<file path="src/rtl/mem_byte_serializer.sv">
// Byte-serialising adapter between a 32-bit load/store core port and a byte-wide memory.
// Each access issues 1, 2 or 4 little-endian byte requests, one outstanding at a time.
module mem_byte_serializer #(
  parameter int ADDR_WIDTH = 13
) (
  input  logic                  i_clk,
  input  logic                  i_rst_n,
  input  logic                  i_request,
  input  logic                  i_write,
  input  logic [1:0]            i_size,
  input  logic                  i_unsigned,
  input  logic [ADDR_WIDTH-1:0] i_address,
  input  logic [31:0]           i_wdata,
  output logic                  o_busy,
  output logic                  o_done,
  output logic [31:0]           o_rdata,
  output logic                  o_mem_request,
  output logic                  o_mem_write,
  output logic [ADDR_WIDTH-1:0] o_mem_address,
  output logic [7:0]            o_mem_data,
  input  logic [7:0]            i_mem_data,
  input  logic                  i_mem_data_DV
);

  localparam logic [1:0] ST_IDLE = 2'd0;
  localparam logic [1:0] ST_REQ  = 2'd1;
  localparam logic [1:0] ST_WAIT = 2'd2;
  localparam logic [1:0] ST_DONE = 2'd3;

  logic [1:0]            state_q, state_d;
  logic [1:0]            k_q, k_d;
  logic [1:0]            last_q, last_d;
  logic                  write_q, write_d;
  logic [1:0]            size_q, size_d;
  logic                  zext_q, zext_d;
  logic [ADDR_WIDTH-1:0] addr_q, addr_d;
  logic [31:0]           wdata_q, wdata_d;
  logic [31:0]           asm_q, asm_d;
  logic [31:0]           rdata_q, rdata_d;
  logic                  mem_write_q, mem_write_d;
  logic [ADDR_WIDTH-1:0] mem_addr_q, mem_addr_d;
  logic [7:0]            mem_data_q, mem_data_d;

  logic [1:0]  k_inc;
  logic [31:0] asm_next;

  always_comb begin
    // NOTE: every signal gets its hold value first so no path leaves it unassigned (no latches).
    state_d     = state_q;
    k_d         = k_q;
    last_d      = last_q;
    write_d     = write_q;
    size_d      = size_q;
    zext_d      = zext_q;
    addr_d      = addr_q;
    wdata_d     = wdata_q;
    asm_d       = asm_q;
    rdata_d     = rdata_q;
    mem_write_d = mem_write_q;
    mem_addr_d  = mem_addr_q;
    mem_data_d  = mem_data_q;

    k_inc    = k_q + 2'd1;
    asm_next = asm_q;
    asm_next[{k_q, 3'b000} +: 8] = i_mem_data;

    case (state_q)
      ST_IDLE: begin
        if (i_request) begin
          write_d     = i_write;
          size_d      = i_size;
          zext_d      = i_unsigned;
          addr_d      = i_address;
          wdata_d     = i_wdata;
          k_d         = 2'd0;
          last_d      = (i_size == 2'b00) ? 2'd0 : (i_size == 2'b01) ? 2'd1 : 2'd3;
          asm_d       = '0;
          mem_write_d = i_write;
          mem_addr_d  = i_address;
          mem_data_d  = i_wdata[7:0];
          state_d     = ST_REQ;
        end
      end
      ST_REQ: state_d = ST_WAIT;
      ST_WAIT: begin
        if (i_mem_data_DV) begin
          if (!write_q) asm_d = asm_next;
          if (k_q == last_q) begin
            state_d = ST_DONE;
            if (!write_q) begin
              // Extension is applied to the freshly completed assembly, including this byte.
              case (size_q)
                2'b00:   rdata_d = {{24{asm_next[7] & ~zext_q}}, asm_next[7:0]};
                2'b01:   rdata_d = {{16{asm_next[15] & ~zext_q}}, asm_next[15:0]};
                default: rdata_d = asm_next;
              endcase
            end
          end else begin
            k_d        = k_inc;
            mem_addr_d = addr_q + ADDR_WIDTH'(k_inc);
            mem_data_d = wdata_q[{k_inc, 3'b000} +: 8];
            state_d    = ST_REQ;
          end
        end
      end
      ST_DONE: state_d = ST_IDLE;
      default: state_d = ST_IDLE;
    endcase
  end

  // NOTE: the assembly buffer is a plain register, so it is reset along with the control state.
  always_ff @(posedge i_clk or negedge i_rst_n) begin
    if (!i_rst_n) begin
      state_q     <= ST_IDLE;
      k_q         <= '0;
      last_q      <= '0;
      write_q     <= 1'b0;
      size_q      <= '0;
      zext_q      <= 1'b0;
      addr_q      <= '0;
      wdata_q     <= '0;
      asm_q       <= '0;
      rdata_q     <= '0;
      mem_write_q <= 1'b0;
      mem_addr_q  <= '0;
      mem_data_q  <= '0;
    end else begin
      // NOTE: non-blocking updates so every flop samples the pre-edge values of the others.
      state_q     <= state_d;
      k_q         <= k_d;
      last_q      <= last_d;
      write_q     <= write_d;
      size_q      <= size_d;
      zext_q      <= zext_d;
      addr_q      <= addr_d;
      wdata_q     <= wdata_d;
      asm_q       <= asm_d;
      rdata_q     <= rdata_d;
      mem_write_q <= mem_write_d;
      mem_addr_q  <= mem_addr_d;
      mem_data_q  <= mem_data_d;
    end
  end

  assign o_busy        = (state_q != ST_IDLE);
  assign o_done        = (state_q == ST_DONE);
  assign o_mem_request = (state_q == ST_REQ);
  assign o_mem_write   = mem_write_q;
  assign o_mem_address = mem_addr_q;
  assign o_mem_data    = mem_data_q;
  assign o_rdata       = rdata_q;

endmodule

</file>
<file path="config.mk">
export PLATFORM = asap7
export DESIGN_NAME = mem_byte_serializer
export DESIGN_NICKNAME = d
export VERILOG_FILES = /design/src/rtl/mem_byte_serializer.sv
export SDC_FILE = /design/constraint.sdc
export NUM_CORES = 1
export LEC_CHECK = 0
export BUFFER_PORTS_ARGS = -buffer_cell BUFx2_ASAP7_75t_R
export CORE_ASPECT_RATIO = 0.7
export CORE_MARGIN = 2.5
export CORE_UTILIZATION = 24
export CORNER = WC
export DETAILED_ROUTE_END_ITERATION = 12
export PLACE_DENSITY_LB_ADDON = 0.12
export SLEW_MARGIN = 15
export SYNTH_ARGS = -nofsm -noshare
export SYNTH_HDL_FRONTEND = slang
export SYNTH_SLANG_ARGS = --single-unit
</file>
<file path="constraint.sdc">
# times in ps, capacitances in fF
create_clock -name i_clk -period 850 [get_ports i_clk]
set_input_delay 85 -clock i_clk [delete_from_list [all_inputs] [get_ports i_clk]]
set_output_delay 85 -clock i_clk [all_outputs]
set_load 0.5 [all_outputs]
</file>
==> impl_results.md, run 1 <==
- Min Tclk post-route: just under 700 ps
- Pre-Repair DR Iteration Count: 4
- Die Footprint: 687 um^2
- Initial Utilization: 0.246
- Crit path setup slack, layout: about 160 ps
- Total Power: approximately 0.00086 W
- M3 wire len: around 1200 um
- CP endpoint kind: register
- Ys async rst share: 1.00
- Crit-path max FO: 47
- #FFs+latches synth: 139
- Area of the multi-input gates: approximately 46 um^2
- Skew-Pair Late Insertion Delay: ~120 ps
- Synth area leaders: DFFASRHQNx1 49%, AO21x1 6.8%, OA211x2 5.5%
- GRT Util Overall: 0.0524
- Pleak: about 1300 nW
- Die width: approximately 30 um
- Layout area overhead: 23.3%
- Setup_tns: 0 ps
- Global-route wire length before repair: 4360 um
- FP Rows: 64
- Placed cells: about 1100
- Status: complete, no violations
- Hpwl dp: around 2200 um
- CTS sink cnt: 139
- Clock tree from TritonCTS: done
- CP Depth: 9
- Final nets: ~1100
- Reg2Reg Launch Point: k_q[1]
- Filler instances: about 2100
- Crit path cell chain: BUFx3, NAND2x1, AND2x2, FAx1, INVx1, OR5x1, OR4x1, XNOR2x2, AOI221x1
- Die height: approximately 23 um
- Critical path's top delay family: simple AND/OR/NAND/NOR gates
- GRT overflow: 0
- Max_cap viols: 0
- Per-cell routed wire length: around 2.6 um
- Highest-delay cell along the critical path: OR5x1
- Top cell type's share of synthesized area: 0.491
- Setup crit end: o_mem_address[12]
- CTS Buffer Depth: 2
- H-tree Lvls: 4
- R2R setup slack: approximately 160 ps
- F_max: between 1000 and 1500 MHz
- Post-Synthesis Cells: between 700 and 800
- Final ANT Viol Nets: 0
- Final period util: 0.811
- Worst path bufs/invs: 2
- Drc violations: 0
- Synth warn: 1
- Slew @ Worst Pin: roughly 260 ps
- Non-Filler Instances: between 1000 and 1500
- PortBufs: ~120
- Vias in the first global route: about 7000
- RSZ-0062 raised after global routing: no
- Final setup fails: 0
- CP Launch Point: k_q[1]
- Crit start category: register
- Reg clk slew, reported paths: 19 ps
- Largest net degree at the start of global routing: 73
- Cell variety after synth: 37
- Max rail drop VDD: 1.48 mV
- Slew HR: 0.198
- Mapped Area: about 110 um^2
- Post-CTS sizing: 0
- Kind of critical path: register to register
- Via density: around 6.6
- Core ar.: roughly 440 um^2
- Ys flop type: DFFASRHQNx1
- Hold Crit Class: input port to register
- M2 WL: between 1000 and 1500 um
- Drt initial violations: 227
- Final Max Slew Viols: 0
- Setup Fix Bufs, Post-CTS: 0
- R2R Path End: o_mem_address[12]
- CTS Buf Count: 17
- Placement Setup Slack: between 150 and 200 ps
- Final Hold Viols: 0
- R2R depth: 9
- Root Driver: BUFx8
- M4 wire len: 216 um
- Seq/Total Area, Yosys: 0.491
- CP max stage delay: 114 ps
- Share of layout cells above drive strength 1: 0.326
- Crit path DAT: 763 ps
- Via Count: 7744
- Register area: ~53 um^2
- Mean Syn Cell Area: 0.145 um^2
- Clock Skews: roughly 9 ps
- N_diodes: 0
- Synth area leader: DFFASRHQNx1
- Placer Congestion: between 0.5 and 0.6
- CP required: slightly above 900 ps
- Final wirelength: roughly 3000 um
- I/O pin count: roughly 120
- PwrDens: roughly 6500 nW/um^2
-- cells in the final DEF, fill, tap and decap left out, types with 2 or more instances in the layout --
master,Yosys,routed
BUFx2,44,146
DFFASRHQNx1,139,139
TIEHIx1,1,139
INVx1,100,100
AO21x1,84,84
NAND2x1,56,56
OA211x2,51,51
OR3x1,34,34
NOR2x1,32,32
AND2x2,31,31
OA21x2,22,22
OR2x2,20,20
OAI21x1,20,20
AND3x1,19,19
AOI21x1,18,18
AOI22x1,18,18
BUFx16f,0,17
OA31x2,8,8
AO22x1,7,7
XNOR2x2,6,6
INVx4,0,5
INVx5,0,3
AND4x1,2,2
OR5x1,2,2
NOR3x1,2,2
AOI221x1,2,2
OA22x2,2,2
XOR2x2,2,2
INVx6,0,2
BUFx10,0,2
BUFx6f,3,2
BUFx5,0,2
-- cell type report --
class / instances / share of cell area
tap: 161 / 0.0355
sequential: 139 / 0.398
multi-input combinational: 446 / 0.348
clock buffer: 21 / 0.0443
timing repair buffer: 150 / 0.0864
tie: 139 / 0.0459
inverter: 101 / 0.0335
clock inverter: 11 / 0.00793
-- state kept, by name, summed over array words and instances (netlist names), 2 cells and up --
signal / count
asm_q: 32
wdata_q: 32
state_q: 2
o_rdata: 32
k_q: 2
addr_q: 13
o_mem_data: 8
o_mem_address: 13
last_q: 2
-- timing repair --
item	in CTS	in global routing
endpoints found under the hold margin	47	0
hold buffers	18	0
setup endpoints to repair	0	0
-- cell families after synthesis --
family          after synthesis  synth area share
simple gates                202             0.168
other cells                   1          0.000408
xor+xnor                      9            0.0136
buf+inv                     152            0.0788
compound gates              234             0.246
flops                       139             0.491
fa+ha+maj                     1           0.00190
-- synth_stat cells (19+ instances only) --
| library cell | number |
|---|---|
| DFFASRHQNx1 | 139 |
| AO21x1 | 84 |
| AND2x2 | 31 |
| OR3x1 | 34 |
| BUFx2 | 44 |
| OR2x2 | 20 |
| NOR2x1 | 32 |
| INVx1 | 100 |
| OAI21x1 | 20 |
| NAND2x1 | 56 |
| AND3x1 | 19 |
| OA211x2 | 51 |
| OA21x2 | 22 |
-- power by group --
| part | switching, W | internal (W) | leakage, nW |
|---|---|---|---|
| Sequential | 0.0000548 | 0.000247 | 329 |
| Clock | 0.0000749 | 0.000120 | 145 |
| Combinational | 0.000182 | 0.000179 | 789 |
-- layer usage --
metal	vias to the layer above	share of wire	GRT usage
M6	0	0	0
M5	2	0.055	0.0211
M4	100	0.072	0.0237
M7	-	0	0
M3	287	0.41	0.0863
M2	4517	0.46	0.128
M1	2838	-	-
-- metrics by stage --
stage	cell area (um^2)	hold WS (ps)	util
6_report	132	6.30	0.304
4_1_cts	132	0.442	0.303
3_5_place_dp	124	81.5	0.284
3_3_place_gp	124	80.9	0.284
2_1_floorplan	113	56.8	-
5_1_grt	132	0.234	0.304
-- how the worst min path moves through the flow --
stage / endpoint / depth (start not counted) / from
global route: zext_q / 2 / i_unsigned
finish: zext_q / 2 / i_unsigned
global placement: asm_q[20] / 1 / asm_q[20]
floorplan: addr_q[0] / 0 / i_rst_n
CTS: wdata_q[13] / 2 / i_wdata[13]
detailed placement: asm_q[21] / 1 / asm_q[21]
No activity file was read; power rests on OpenSTA's default activity.
==> run 2: changes to the inputs <==
Clock period 850 ps to 600 ps, I/O delays scaled along.
==> run 2 against run 1 <==
Global-route usage rose by 0.13 points. Via count rose by 2.7%. Fmax rose by 20%. Critical endpoint is now o_rdata[8]. Cell count rose by 4.9%. Power rose by 45%. Die area did not move. Combinational power rose by 46%. Worst setup slack got worse by 140 ps. Sequential power rose by 41%. Utilization rose by 1.1 points. Register-to-register slack got worse by 140 ps.
==> impl_results.md, run 2 (synthesis results as in run 1) <==
- CP endpoint kind: register
- Placed cell area: roughly 130 um^2
- Largest net degree at the start of global routing: 62
- Crit-path max FO: 34
- Global-route wire length before repair: 4490 um
- Fin util: 0.315
- Crit start category: register
- N_diodes: 0
- Most common cell after layout, fill and taps aside: BUFx2
- Highest-delay cell along the critical path: DFFASRHQNx1
- Final Max Slew Viols: 0
- Most frequent cells in the layout: 197 x BUFx2, 139 x DFFASRHQNx1, 139 x TIEHIx1
- Total Power: ~0.0012 W
- Crit path setup slack, layout: approximately 26 ps
- PortBufs: approximately 120
- CTS Buf Count: 17
- Clock Skews: 8.52 ps
- Part of the power in registers: 0.343
- Sw power: approximately 0.00044 W
- Pre-Repair DR Iteration Count: 4
- Top Layer Used: M5
- F_max: between 1500 and 2000 MHz
- Status: complete, no violations
- Final nets: between 1000 and 1500
- Pleak: between 1000 and 1500 nW
- Setup_tns: 0 ps
- Drc violations: 0
- H-tree Lvls: 4
- Placement Setup Slack: ~38 ps
- Hpwl dp: 2190 um
- Clock share of power: 0.233
- Via Count: between 7000 and 8000
- Die Footprint: about 690 um^2
- Max_cap viols: 0
- FP Rows: 64
- Layout area overhead: 28.0%
- Share of layout cells above drive strength 1: 0.364
- Kind of critical path: register to register
- Via density: roughly 6.5
- M3 wire len: 1300 um
- Die height: between 20 and 25 um
- Combinational power share: 0.424
- Post-route cell area: 137 um^2
- Vias in the first global route: approximately 7100
- CP Launch Point: k_q[1]
- Skew-Pair Late Insertion Delay: about 120 ps
- Slew HR: 0.343
- Die width: 30.3 um
- CP required: about 680 ps
- CP max stage delay: approximately 130 ps
- Final wirelength: between 3000 and 4000 um
- Reg2Reg Launch Point: k_q[1]
- Placer Congestion: 0.536
- I/O pin count: around 120
- Crit path cell chain: BUFx5, XNOR2x2, AND4x2, NAND3x1, BUFx6f, NAND2x1, OA31x2
- GRT Util Overall: 0.0537
- PwrDens: roughly 9100 nW/um^2
- Root Driver: BUFx8
- Slew @ Worst Pin: ~210 ps
- Core ar.: about 440 um^2
- Final Hold Viols: 0
- Reg clk slew, reported paths: between 15 and 20 ps
- Critical path's top delay family: buffers and inverters
- Min Tclk post-route: 574 ps
- Final setup fails: 0
- GRT overflow: 0
- Internal cell power: ~0.00081 W
- Switch share: 0.350
- Clock tree from TritonCTS: done
- Crit path DAT: about 650 ps
- Final ANT Viol Nets: 0
- M4 wire len: 218 um
- Per-cell routed wire length: between 2 and 3 um
- Drt initial violations: between 150 and 200
- Final period util: 0.957
- Worst path bufs/invs: 2
- Hold Crit Class: input port to async pin
- CTS sink cnt: 139
- RSZ-0062 raised after global routing: no
- M2 WL: approximately 1400 um
- Initial Utilization: 0.246
- CTS Buffer Depth: 2
- Max rail drop VDD: between 2 and 3 mV
==> run 2: cell types whose count changed in the layout (fill, tap and decap cells not counted), sizes merged <==
cell / delta
BUF: +65
INV: -8
==> run 2: metrics by stage <==
| step | hold slack, ps | instances |
|---|---|---|
| after floorplan | 31.8 | 876 |
| after global placement | 80.8 | 1129 |
| after detailed placement | 80.9 | 1129 |
| after CTS | 0.176 | 1224 |
| after global routing | 1.35 | 1225 |
| final | 1.13 | 1225 |
==> run 2: worst register-to-register path, stage by stage (launching register included) <==
cell         delay (ps)
DFFASRHQNx1         134
BUFx5                86
XNOR2x2              60
AND4x2               69
NAND3x1              34
BUFx6f               58
NAND2x1              54
OA31x2               45
==> run 2: area by class of cell <==
cell class                 instances  area [um^2]
tap                              161         4.69
tie                              139         6.08
clock inverter                     3        0.248
timing repair buffer             208         15.8
sequential                       139         52.7
multi-input combinational        446         46.2
clock buffer                      28         7.12
fill                            2152          298
inverter                         101         4.53
==> run 2: power groups by stage <==
stage	logic [W]	clock network, W	registers [W]
6_report	0.000530	0.000291	0.000428
5_1_grt	0.000570	0.000304	0.000436
4_1_cts	0.000540	0.000296	0.000430
3_5_place_dp	0.000533	0	0.000432
3_3_place_gp	0.000532	0	0.000434
2_1_floorplan	0.000426	0	0.000412
==> run 2: repair_timing <==
action / 4_1_cts / 5_1_grt
hold buffers: 64 / 1
setup buffers: 0 / 0
hold endpoints to repair: 100 / 1
==> run 2: final timing paths <==
kind | end | slack (ps) | cells past startpoint
setup / recovery | o_rdata[8] | 26 | 7
hold / removal | o_rdata[30] | 1 | 3
setup reg to reg | o_rdata[8] | 26 | 7
hold reg to reg | asm_q[19] | 81 | 1
max in group asynchronous | o_mem_write | 512 | 3
min in group i_clk | addr_q[4] | 7 | 3
==> run 2: metal layers <==
| layer | vias to the layer above | global-route usage |
|---|---|---|
| M2 | 4559 | 0.132 |
| M1 | 2953 | - |
| M4 | 95 | 0.0220 |
| M6 | 0 | 0 |
| M3 | 348 | 0.0924 |
| M7 | - | 0 |
| M5 | 0 | 0.0176 |
==> run 3: changes to the inputs <==
Settings changed: CTS_CLUSTER_DIAMETER from default to 40, MAX_ROUTING_LAYER from default to M5.
==> run 3 against run 2 <==
Hold slack better by 3.4 ps. Critical endpoint unchanged. Utilization up 0.14 points. Critical path type unchanged. First-iteration DRC count up 12%. Power up 0.52%.
==> impl_results.md, run 3 (synthesis results as in run 1) <==
- Clock Skews: between 9 and 10 ps
- Skew-Pair Late Insertion Delay: approximately 120 ps
- Largest net degree at the start of global routing: 62
- Min Tclk post-route: 577 ps
- Global-route wire length before repair: around 4500 um
- CTS Buffer Depth: 2
- Final Max Slew Viols: 0
- PwrDens: between 9000 and 10000 nW/um^2
- Final nets: between 1000 and 1500
- CTS Hold Bufs: 70
- Root Driver: BUFx8
- Hold Crit Class: input port to register
- CTS sink cnt: approximately 140
- Die Footprint: ~690 um^2
- Crit-path max FO: 34
- N_diodes: 0
- Via density: 6.49
- Per-cell routed wire length: ~2.5 um
- CP endpoint kind: register
- F_max: ~1700 MHz
- Setup Fix Bufs, Post-CTS: 0
- Area of the multi-input gates: 46.2 um^2
- Pleak: about 1400 nW
- Via Count: about 8000
- R2R setup slack: ~23 ps
- Share of layout cells above drive strength 1: 0.368
- Most common cell after layout, fill and taps aside: BUFx2
- RSZ-0062 raised after global routing: no
- Placed cells: 1129
- Max rail drop VDD: approximately 2.3 mV
- PortBufs: approximately 120
- Placed cell area: about 130 um^2
- Status: complete, no violations
- Die height: 22.7 um
- Placer Congestion: roughly 0.58
- Pre-Repair DR Iteration Count: 4
- Filler instances: ~2100
- Most frequent cells in the layout: 203 x BUFx2, 139 x DFFASRHQNx1, 139 x TIEHIx1
- Fin util: 0.317
- Initial Utilization: 0.246
- Post-route cell area: roughly 140 um^2
- Crit start category: register
- Reg clk slew, reported paths: between 15 and 20 ps
- CTS Buf Count: 17
- Final setup fails: 0
- Final ANT Viol Nets: 0
- Hpwl dp: ~2200 um
- GRT Util Overall: 0.0707
- Die width: slightly above 30 um
- FP Rows: 64
- Max_cap viols: 0
- Layout area overhead: 28.6%
- Drc violations: 0
- GRT overflow: 0
- Register area: ~53 um^2
- Final period util: 0.961
- Final Hold Viols: 0
- Vias in the first global route: between 7000 and 8000
- Final wirelength: 3120 um
- Slew @ Worst Pin: slightly below 200 ps
- Clock tree from TritonCTS: done
- Drt initial violations: 173
- Slew HR: 0.383
- Kind of critical path: register to register
- Crit path DAT: around 660 ps
- H-tree Lvls: 4
- Non-Filler Instances: 1233
- Core ar.: around 440 um^2
- I/O pin count: about 120
- CP required: between 600 and 700 ps
[run 3: changes by cell type in the layout (fill, tap and decap cells not counted), sizes merged]
| cell | before | now |
|---|---|---|
| BUF | 236 | 241 |
| INV | 104 | 107 |
[run 3: where the power goes]
part	switching, W	total, W	internal [W]
registers	0.0000778	0.000429	0.000351
clock network	0.000101	0.000296	0.000195
logic	0.000265	0.000531	0.000265
[run 3: routing by layer]
layer	part of all wire	wire, um	up-vias	track usage
M2	0.46	1440	4602	0.134
M6	0	0	0	-
M5	0.048	149	0	0.0178
M7	0	0	-	-
M3	0.42	1310	333	0.0929
M4	0.071	220	98	0.0227
M1	-	-	2968	-
[run 3: layout make-up]
cell class | instances | area share
well taps | 161 | 0.0340
repair buffers | 215 | 0.118
flip-flops and latches | 139 | 0.382
clock buffers | 26 | 0.0504
inverters | 101 | 0.0329
tie cells | 139 | 0.0441
multi-input cells | 446 | 0.335
clock inverters | 6 | 0.00380
[run 3: worst paths after layout]
check                        endpoint        from  cells past startpoint
min                        wdata_q[5]  i_wdata[5]                      3
max in group asynchronous    asm_q[7]     i_rst_n                      5
min reg2reg                 asm_q[18]   asm_q[18]                      1
min in group asynchronous   addr_q[3]     i_rst_n                      4
max reg2reg                o_rdata[8]      k_q[1]                      7
max                        o_rdata[8]      k_q[1]                      7
[run 3: per-stage QoR]
stage               worst slack, ps  total power, W  setup TNS, ps  hold WS, ps
global placement               40.6        0.000967              0         81.2
floorplan                     -17.9        0.000838          -42.0         31.8
finish                         23.5         0.00126              0         4.51
global route                   8.75         0.00131              0        0.922
detailed placement             31.6        0.000965              0         81.8
CTS                            25.7         0.00127              0      0.00254
[run 3: critical path: stages (launching register included)]
cell         delay [ps]
DFFASRHQNx1         134
BUFx5                87
XNOR2x2              57
AND4x2               68
NAND3x1              34
BUFx6f               57
NAND2x1              35
OA31x2               45
